File: config.mk
export PLATFORM = ihp-sg13g2
export DESIGN_NAME = majority_gate_bist
export DESIGN_NICKNAME = d
export VERILOG_FILES = /design/src/rtl/majority_gate_bist.sv
export SDC_FILE = /design/constraint.sdc
export NUM_CORES = 1
export LEC_CHECK = 0
export ABC_AREA = 1
export BUFFER_PORTS_ARGS = -buffer_cell sg13g2_buf_1
export CAP_MARGIN = 10
export CORE_MARGIN = 20
export CORE_UTILIZATION = 45
export DETAILED_ROUTE_END_ITERATION = 10
export PLACE_DENSITY = 0.67
export SLEW_MARGIN = 30
export SYNTH_ARGS = -nofsm -noshare
export SYNTH_HDL_FRONTEND = slang
export SYNTH_SLANG_ARGS = --single-unit
export TNS_END_PERCENT = 100
File: constraint.sdc
create_clock -name clk -period 1.52 [get_ports clk]
set_input_delay 0.228 -clock clk [delete_from_list [all_inputs] [get_ports clk]]
set_output_delay 0.228 -clock clk [all_outputs]
set_load 0.01 [all_outputs]
File: src/rtl/majority_gate_bist.sv
// Self-test engine for an N-input majority gate.
// It drives every N-bit vector onto X and works out the expected majority
// by shifting the vector out one bit at a time and counting the ones.
// It compares the gate output Y with that value and keeps an error count,
// the first failing vector and a pass/fail verdict for the whole sweep.
module majority_gate_bist #(
   parameter int N     = 8,
   parameter int ERR_W = 16
) (
   input  logic             clk,
   input  logic             rst,
   input  logic             start,
   output logic [N-1:0]     X,
   input  logic             Y,
   output logic             busy,
   output logic             done,
   output logic             pass,
   output logic [ERR_W-1:0] err_count,
   output logic             fail_seen,
   output logic [N-1:0]     first_fail
);

   localparam int CW = $clog2(N + 1);

   typedef enum logic [2:0] {
      S_IDLE,
      S_APPLY,
      S_COUNT,
      S_CHECK,
      S_DONE
   } state_t;

   state_t           r_state;
   state_t           w_next;

   logic [N-1:0]     r_vec;
   logic [N-1:0]     r_sh;
   logic [N-1:0]     r_first;
   logic [CW-1:0]    r_ones;
   logic [CW-1:0]    r_bitcnt;
   logic [ERR_W-1:0] r_err;
   logic             r_fail_seen;

   logic [CW:0]      w_twice_ones;
   logic             w_exp;
   logic             w_mismatch;
   logic             w_last_bit;
   logic             w_last_vec;
   logic             w_accept;

   // A tie on even N gives exp=0, so the comparison must be strictly greater.
   assign w_twice_ones = {r_ones, 1'b0};
   assign w_exp        = (w_twice_ones > (CW + 1)'(N));
   assign w_mismatch   = (Y != w_exp);
   assign w_last_bit   = (r_bitcnt == CW'(N - 1));
   assign w_last_vec   = (r_vec == '1);

   assign X          = r_vec;
   assign err_count  = r_err;
   assign fail_seen  = r_fail_seen;
   assign first_fail = r_first;

   // State register.
   always_ff @(posedge clk or posedge rst) begin
      if (rst) begin
         r_state <= S_IDLE;
      end else begin
         r_state <= w_next;
      end
   end

   // Next state and status outputs. start is only accepted in IDLE or DONE.
   always_comb begin
      w_next   = r_state;
      busy     = 1'b0;
      done     = 1'b0;
      w_accept = 1'b0;
      unique case (r_state)
         S_IDLE: begin
            if (start) begin
               w_accept = 1'b1;
               w_next   = S_APPLY;
            end
         end
         S_APPLY: begin
            busy   = 1'b1;
            w_next = S_COUNT;
         end
         S_COUNT: begin
            busy = 1'b1;
            if (w_last_bit) begin
               w_next = S_CHECK;
            end
         end
         S_CHECK: begin
            busy   = 1'b1;
            w_next = w_last_vec ? S_DONE : S_APPLY;
         end
         S_DONE: begin
            done = 1'b1;
            if (start) begin
               w_accept = 1'b1;
               w_next   = S_APPLY;
            end
         end
         default: begin
            w_next = S_IDLE;
         end
      endcase
   end

   // pass is only meaningful while done is high; it drops with done on restart.
   assign pass = done && (r_err == '0);

   // Vector, serial popcount and result registers.
   always_ff @(posedge clk or posedge rst) begin
      if (rst) begin
         r_vec       <= '0;
         r_sh        <= '0;
         r_ones      <= '0;
         r_bitcnt    <= '0;
         r_err       <= '0;
         r_fail_seen <= 1'b0;
         r_first     <= '0;
      end else begin
         unique case (r_state)
            S_IDLE, S_DONE: begin
               if (w_accept) begin
                  r_vec       <= '0;
                  r_err       <= '0;
                  r_fail_seen <= 1'b0;
                  r_first     <= '0;
               end
            end
            S_APPLY: begin
               r_sh     <= r_vec;
               r_ones   <= '0;
               r_bitcnt <= '0;
            end
            S_COUNT: begin
               r_ones   <= r_ones + CW'(r_sh[0]);
               r_sh     <= r_sh >> 1;
               r_bitcnt <= r_bitcnt + CW'(1);
            end
            S_CHECK: begin
               if (w_mismatch) begin
                  if (r_err != '1) begin
                     r_err <= r_err + ERR_W'(1);
                  end
                  if (!r_fail_seen) begin
                     r_fail_seen <= 1'b1;
                     r_first     <= r_vec;
                  end
               end
               // The all-ones vector is the last one, so vec never wraps;
               // X is cleared as the sweep enters DONE.
               if (w_last_vec) begin
                  r_vec <= '0;
               end else begin
                  r_vec <= r_vec + N'(1);
               end
            end
            default: begin
               r_vec <= r_vec;
            end
         endcase
      end
   end

endmodule

==> results_dict.tcl, run 1 <==
set metrics [dict create \
    outcome "finished clean" \
    r2r_slack_ps 10 \
    finalCritPeriodShare_pct 99.3 \
    highest_layer "Metal4" \
    hold_path.class "input pin to flip-flop" \
    clkLatencyLatePin_ps 240 \
    gr-total-overflow 0 \
    drv_slew 0 \
    ys_types 23 \
    yosysWarnings 1 \
    path_cells "nand2_2, nor3_2, nand4_1, nor3_2, nand4_1, nor3_2, nand3_1, buf_2, buf_2, nand3_1, nand2_1" \
    p_per_area_mw_per_mm2 747 \
    relSlewSlack_pct 85.6 \
    netlist_area_mm2 0.00481 \
    setup_viol 0 \
    rsz0062_at_grt "true" \
    hold_violations 0 \
    synth.avg_cell_area_um2 14.4 \
    cts-buffers-inserted 9 \
    initial_core_util_pct 47.6 \
    grt_pass1_vias 2554 \
    taps 0 \
    cp_top_family "simple AND/OR/NAND/NOR gates" \
    gp_congestion 0.497 \
    synth_top_area_share_pct 53.0 \
    path_buf_inv 2 \
    crit_arrival_ps 1630 \
    clockBufferDepth 2 \
    criticalPathCategory "flip-flop to flip-flop" \
    synth_nets 338 \
    leakagePower_nw 303 \
    ir_drop_mv 15.8 \
    place_area_mm2 0.00533 \
    cts.sinks 52 \
    startpoint_type "flip-flop" \
    crit_required_ps 1640 \
    min_period_ps 1510 \
    drv_fanout 0 \
    ff2ff_path_depth 11 \
    path_depth 11 \
    rows 26 \
    routedWlPerCell_um 21.7 \
    dr_wl_metal4_um 148 \
    route.metal3.wl_mm 4.12 \
    layout_setup_ws_ps 10.3 \
    fmax_ghz 0.662 \
    vias 2477 \
    cts_root_buf "buf_4" \
    firstDrtPassIters 4 \
    cp-end-kind "flip-flop" \
    grt_max_degree 9 \
    drive_gt1_share_pct 8.86 \
    drv_cap 0 \
    grt_pass1_wl_mm 15.2 \
    postCtsHoldBufs 0 \
    antenna_cells 0 \
    viasPerCell 5.77 \
    holdWs_ps 271 \
    cpMostUsedCell "nor3_2" \
    io_pins 40 \
    postRouteAntennaNets 0 \
    die_y_um 143 \
    cts_tree "built" \
    die_x_um 143 \
    wl_metal2_mm 5.04 \
    final_common_cell "buf_1" \
    yosysSeqAreaShare_pct 53.0 \
    pre_cts_slack_ps -17.1 \
    routed_wl_mm 9.31 \
    dp_hpwl_mm 7.04 \
    port_buffers 39 \
    core-area_mm2 0.0101 \
    cts_max_level 3 \
    whs_path_depth 5 \
    worstMarginPinSlew_ps 362 \
    drc 0 \
    antenna_found_initial 0 \
    fin_skew_ps 3.55 \
    ys_ff_latch 52 \
    fin_nets 431 \
    synth_top_area_cell "dfrbpq_1" \
    syn_inst 334 \
    synth_top_cells_by_area "dfrbpq_1 53%, nand2_1 10%, inv_1 5.8%" \
    drt-initial-drc-count 94 \
    cp_slowest_cell "dfrbpq_2" \
    design_area_mm2 0.00561 \
    slowest_delay_ps 200 \
    fillerInstances 565 \
    cp_max_fo 6 \
    mostFrequentLayoutCells "79 x buf_1, 66 x nand2_1, 55 x inv_1" \
    dieArea_mm2 0.0205 \
    clkTransAtPathRegs_ps 50 \
    area_delta_synth_final_pct 16.7 \
    grt_util_all_layers_pct 6.50 \
]
worst reg2reg max path, stage by stage (launching register included):
cell      delay (ps)
dfrbpq_2         200
nand2_2           70
nor3_2           100
nand4_1          150
nor3_2           130
nand4_1          150
nor3_2           130
nand3_1          140
buf_2            120
buf_2            100
nand3_1           50
nand2_1           60
worst paths after layout:
check	start	end
worst max-delay path	err_count[1]	err_count[12]
worst min-delay path	start	r_state[0]
worst max register to register	err_count[1]	err_count[12]
worst min register to register	first_fail[4]	first_fail[4]
max in group asynchronous	rst	X[5]
min in group asynchronous	rst	r_ones[2]
state kept, by name, summed over array words and instances (netlist names):
signal / count
r_sh: 8
r_ones: 4
X: 8
first_fail: 8
fail_seen: 1
r_bitcnt: 4
err_count: 16
r_state: 3
report_power, final:
part	switching, mW	total, mW	internal [mW]
registers	0.142	2.49	2.35
clock network	0.298	0.524	0.226
logic	0.774	1.17	0.399
metal layers:
layer	vias to the layer above	GRT usage, %
Metal1	1316	-
Metal2	1119	16.6
Metal3	42	10.1
Metal4	0	0
Metal5	-	0
kinds of logic (layout without fill, tap and decap cells):
| logic type | count (synthesis) | count (layout) | synth area share (%) |
|---|---|---|---|
| and+or+nand+nor | 164 | 164 | 28.1 |
| buffers and inverters | 62 | 157 | 7.97 |
| AOI/OAI and AO/OA | 56 | 56 | 11.0 |
| DFF | 52 | 52 | 53.0 |
area by class of cell:
type	instances	area (um2)	share of cell area [%]
Clock buffer	9	131	2.33
Clock inverter	4	21.8	0.388
Inverter	53	292	5.21
Multi-Input combinational cell	220	1910	34.0
Sequential cell	52	2550	45.5
Timing Repair Buffer	91	708	12.6
synth_stat cells:
cell and number:
nor3_2 3, dfrbpq_1 52, buf_2 1, a21oi_1 17, nand2b_1 2, buf_1 6
inv_1 51, buf_8 1, nand3_1 28, nor3_1 16, nor2b_1 3, buf_4 1
nand2_2 4, a22oi_1 9, a21o_1 1, nand2_1 66, o21ai_1 29, nand4_1 2
or4_1 1, inv_2 2, nor2_1 36, nor4_1 2, nand3b_1 1
per-stage QoR:
stage	setup TNS, ps	total power, mW	std cells	utilization, %
2_1_floorplan	0	3.24	334	-
3_3_place_gp	0	3.65	405	52.8
3_5_place_dp	-27.6	3.67	405	52.8
4_1_cts	0	4.19	423	54.7
5_1_grt	-1270	4.46	429	55.6
6_report	0	4.19	429	55.6
what timing repair did:
| action | in CTS | in global routing |
|---|---|---|
| pin swaps | 2 | 8 |
| setup buffers | 5 | 8 |
| resized for setup | 1 | 9 |
| gates cloned | 0 | 0 |
| endpoints found under the setup margin | 8 | 19 |
No activity file was read; power rests on OpenSTA's default activity.
==> run 2: changes to the inputs <==
--- a/config.mk
+++ b/config.mk
@@ -6,7 +6,7 @@
 export NUM_CORES = 1
 export LEC_CHECK = 0
 export ABC_AREA = 1
-export BUFFER_PORTS_ARGS = -buffer_cell sg13g2_buf_1
+export BUFFER_PORTS_ARGS = -buffer_cell sg13g2_buf_2
 export CAP_MARGIN = 10
 export CORE_MARGIN = 20
 export CORE_UTILIZATION = 45
==> results_dict.tcl, run 2 (synthesis results as in run 1) <==
set metrics [dict create \
    antenna_found_initial 0 \
    finalCritPeriodShare_pct 99.9 \
    drc 0 \
    initial_core_util_pct 47.6 \
    setup_viol 0 \
    fmax_ghz 0.659 \
    crit_required_ps 1640 \
    gr-total-overflow 0 \
    drt-initial-drc-count 161 \
    cp_max_fo 6 \
    dieArea_mm2 0.0205 \
    worstMarginPinSlew_ps 329 \
    largest_reg_flops 16 \
    drv_fanout 0 \
    core-area_mm2 0.0101 \
    clkTransAtPathRegs_ps 50 \
    grt_util_all_layers_pct 6.58 \
    mostFrequentLayoutCells "62 x nand2_1, 55 x inv_1, 50 x dfrbpq_1" \
    cts_max_level 3 \
    startpoint_type "flip-flop" \
    drive_gt1_share_pct 17.7 \
    cp-end-kind "flip-flop" \
    cp_slowest_cell "dfrbpq_2" \
    die_x_um 143 \
    rsz0062_at_grt "true" \
    cts_root_buf "buf_4" \
    drv_slew 0 \
    viasPerCell 5.74 \
    grt_pass1_wl_mm 15.2 \
    taps 0 \
    routedWlPerCell_um 22.1 \
    crit_arrival_ps 1640 \
    min_period_ps 1520 \
    port_buffers 39 \
    criticalPathCategory "flip-flop to flip-flop" \
    rows 26 \
    dp_hpwl_mm 7.23 \
    cpMostUsedCell "nor3_2" \
    total_power_mw 4.26 \
    gp_congestion 0.497 \
    slowest_delay_ps 200 \
    reg2reg_from "err_count[1]" \
    relSlewSlack_pct 86.9 \
    fin_skew_ps 6.23 \
    leakagePower_nw 298 \
    cts-buffers-inserted 9 \
    final_common_cell "nand2_1" \
    postRouteAntennaNets 0 \
    io_pins 40 \
    outcome "finished clean" \
    startpoint "err_count[1]" \
    grt_max_degree 9 \
    hold_path.class "input pin to flip-flop" \
    die_y_um 143 \
    antenna_cells 0 \
    cts_tree "built" \
    routed_wl_mm 9.47 \
    clkLatencyLatePin_ps 240 \
    firstDrtPassIters 4 \
    holdWs_ps 264 \
    p_per_area_mw_per_mm2 746 \
    vias 2463 \
    drv_cap 0 \
    grt_pass1_vias 2478 \
    ir_drop_mv 4.96 \
    area_delta_synth_final_pct 18.8 \
    fin_nets 431 \
    cts.sinks 52 \
    hold_violations 0 \
    path_cells "nand2_2, nor3_2, nand4_1, buf_2, nor3_2, nand4_1, nor3_2, nand3_1, buf_2, buf_4, nand3_1, nand2_1" \
    utilization_pct 56.5 \
    hold_start "start" \
    clockBufferDepth 2 \
]
[run 2: layout make-up]
type / count / area, um2
inverter: 53 / 292
clock inverter: 4 / 21.8
sequential: 52 / 2550
timing repair buffer: 91 / 793
fill: 582 / 4390
clock buffer: 9 / 131
multi-input combinational: 220 / 1920
[run 2: layer usage]
layer	GRT usage (%)	routed length (um)	up-vias
Metal2	17.0	5050	1088
Metal4	0	349	0
Metal1	-	-	1314
Metal5	0	0	-
Metal3	10.2	4080	61
[run 2: critical path, delay by kind of cell, from the launching register on]
kind	cells	cell delay, ps
buf+inv	3	320
simple gates	9	890
flops	1	200
[run 2: power breakdown]
| group | total, mW | switching (mW) | internal [mW] |
|---|---|---|---|
| Sequential | 2.50 | 0.151 | 2.35 |
| Clock | 0.529 | 0.302 | 0.226 |
| Combinational | 1.23 | 0.796 | 0.430 |
[run 2: metrics by stage]
step	cells	setup WS [ps]	setup TNS [ps]	instance area, um2
after CTS	426	-11.0	-11.0	5640
after detailed placement	406	-58.5	-413	5390
after global placement	406	45.7	0	5390
final	429	2.16	0	5710
after global routing	429	-167	-2150	5710
after floorplan	334	1.23	0	4810
[run 2: what timing repair did]
action                                  CTS  global route
resized for setup                         5            11
hold buffers                              0             0
setup buffers                             7             4
endpoints found under the setup margin    9            17
cloned                                    0             0
pin swaps                                 3            14
[run 2: worst paths after layout]
path | to | slack (ps) | cells past startpoint
worst min register to register | first_fail[0] | 300 | 2
worst max-delay path | err_count[13] | 2 | 12
min in group asynchronous | r_bitcnt[0] | 450 | 3
worst min-delay path | r_state[0] | 260 | 5
max in group asynchronous | first_fail[7] | 740 | 4
worst max register to register | err_count[13] | 2 | 12
==> run 3: changes to the inputs <==
--- a/config.mk
+++ b/config.mk
@@ -11,6 +11,7 @@
 export CORE_MARGIN = 20
 export CORE_UTILIZATION = 45
 export DETAILED_ROUTE_END_ITERATION = 10
+export MAX_ROUTING_LAYER = Metal4
 export PLACE_DENSITY = 0.67
 export SLEW_MARGIN = 30
 export SYNTH_ARGS = -nofsm -noshare
==> results_dict.tcl, run 3 (synthesis results as in run 1) <==
set metrics [dict create \
    relSlewSlack_pct 86.5 \
    initial_core_util_pct 47.6 \
    largest_reg_flops 16 \
    switching_share_pct 29.3 \
    gr-total-overflow 0 \
    taps 0 \
    stdcell_count 429 \
    routed_wl_mm 9.51 \
    worstMarginPinSlew_ps 339 \
    criticalPathCategory "flip-flop to flip-flop" \
    port_buffers 39 \
    drv_fanout 0 \
    dieArea_mm2 0.0205 \
    rsz0062_at_grt "true" \
    grt_pass1_wl_mm 15.2 \
    hold_path.class "input pin to flip-flop" \
    utilization_pct 56.5 \
    drc 0 \
    ff2ff_path_depth 12 \
    io_pins 40 \
    crit_arrival_ps 1640 \
    p_switching_mw 1.25 \
    clkLatencyLatePin_ps 240 \
    path_cells "nand2_2, nor3_2, nand4_1, buf_2, nor3_2, nand4_1, nor3_2, nand3_1, buf_2, buf_4, nand3_1, nand2_1" \
    cts_tree "built" \
    die_x_um 143 \
    cts_root_buf "buf_4" \
    r2r_end "err_count[13]" \
    die_y_um 143 \
    drt-initial-drc-count 160 \
    area_delta_synth_final_pct 18.8 \
    drv_cap 0 \
    startpoint_type "flip-flop" \
    fillerInstances 582 \
    tns_ps -3.26 \
    cts-buffers-inserted 9 \
    p_int_mw 3.01 \
    fmax_ghz 0.656 \
    routedWlPerCell_um 22.2 \
    place_inst 406 \
    crit_required_ps 1640 \
    drv_slew 0 \
    seq_area_mm2 0.00255 \
    antenna_cells 0 \
    min_period_ps 1520 \
    p_comb_share_pct 28.9 \
    viasPerCell 5.78 \
    whs_path_depth 5 \
    gp_congestion 0.613 \
    fin_nets 431 \
    antenna_found_initial 0 \
    vias 2479 \
    cp-end-kind "flip-flop" \
    cpMostUsedCell "nor3_2" \
    p_per_area_mw_per_mm2 746 \
    grt_pass1_vias 2490 \
    grt_util_all_layers_pct 9.16 \
    final_common_cell "nand2_1" \
    r2r_slack_ps -3 \
    ir_drop_mv 4.97 \
    postRouteAntennaNets 0 \
    rows 26 \
    hold_start "start" \
    multi_input_area_mm2 0.00192 \
    cts_max_level 3 \
    layout_setup_ws_ps -3.26 \
    finalCritPeriodShare_pct 100 \
    total_power_mw 4.26 \
    cp_slowest_cell "dfrbpq_2" \
    drive_gt1_share_pct 17.7 \
    place_area_mm2 0.00539 \
    firstDrtPassIters 4 \
    hold_end "r_state[0]" \
    mostFrequentLayoutCells "62 x nand2_1, 55 x inv_1, 50 x dfrbpq_1" \
    cts.sinks 52 \
    holdWs_ps 271 \
    pre_cts_slack_ps -58.5 \
    grt_max_degree 9 \
    fin_skew_ps 5.16 \
    core-area_mm2 0.0101 \
    power_frac_seq_pct 58.8 \
    design_area_mm2 0.00571 \
    setup_viol 1 \
    hold_violations 0 \
    clkTransAtPathRegs_ps 50 \
    outcome "complete, but fails checks" \
    slowest_delay_ps 200 \
    clockBufferDepth 2 \
    violations "negative setup slack" \
    leakagePower_nw 298 \
    dp_hpwl_mm 7.23 \
    clkPwrFrac_pct 12.3 \
    cp_max_fo 6 \
    reg2reg_from "err_count[1]" \
]
-- run 3: cell counts in the layout (fill, tap and decap cells not counted) --
No cell type changed its count.
-- run 3: timing repair --
action,in CTS,in global routing
pin swaps,3,14
setup buffers,7,4
setup endpoints to repair,9,17
cloned,0,0
resized for setup,5,11
hold endpoints to repair,0,0
hold buffers,0,0
-- run 3: area by class of cell --
cell class                      count  share of cell area, %
Multi-Input combinational cell    220                   33.6
Clock buffer                        9                   2.29
Sequential cell                    52                   44.7
Inverter                           53                   5.12
Clock inverter                      4                  0.381
Timing Repair Buffer               91                   13.9
-- run 3: worst max-delay path by stage --
stage            startpoint            end  cells after the start
3_3_place_gp   err_count[0]   err_count[2]                     11
2_1_floorplan  err_count[0]   err_count[0]                     12
4_1_cts        err_count[0]  err_count[13]                     14
6_report       err_count[1]  err_count[13]                     12
5_1_grt        err_count[1]   err_count[1]                     12
3_5_place_dp   err_count[0]   err_count[0]                     11
-- run 3: per-layer routing --
metal	vias to the layer above	routed length, um	track usage, %
Metal4	0	296	0
Metal2	1108	5100	17.0
Metal5	-	0	-
Metal3	57	4110	10.1
Metal1	1314	-	-
-- run 3: power by group through the flow --
stage | clock network (mW) | logic [mW] | registers, mW
after detailed placement | 0 | 1.18 | 2.53
after global placement | 0 | 1.14 | 2.52
final | 0.524 | 1.23 | 2.50
after CTS | 0.547 | 1.22 | 2.50
after global routing | 0.593 | 1.40 | 2.52
after floorplan | 0 | 0.715 | 2.52
-- run 3: worst max-delay path, delay by kind of cell (launching register included) --
kind / cells / cell delay [ps]
buffers and inverters: 3 / 320
flip-flops: 1 / 200
AND/OR/NAND/NOR: 9 / 880
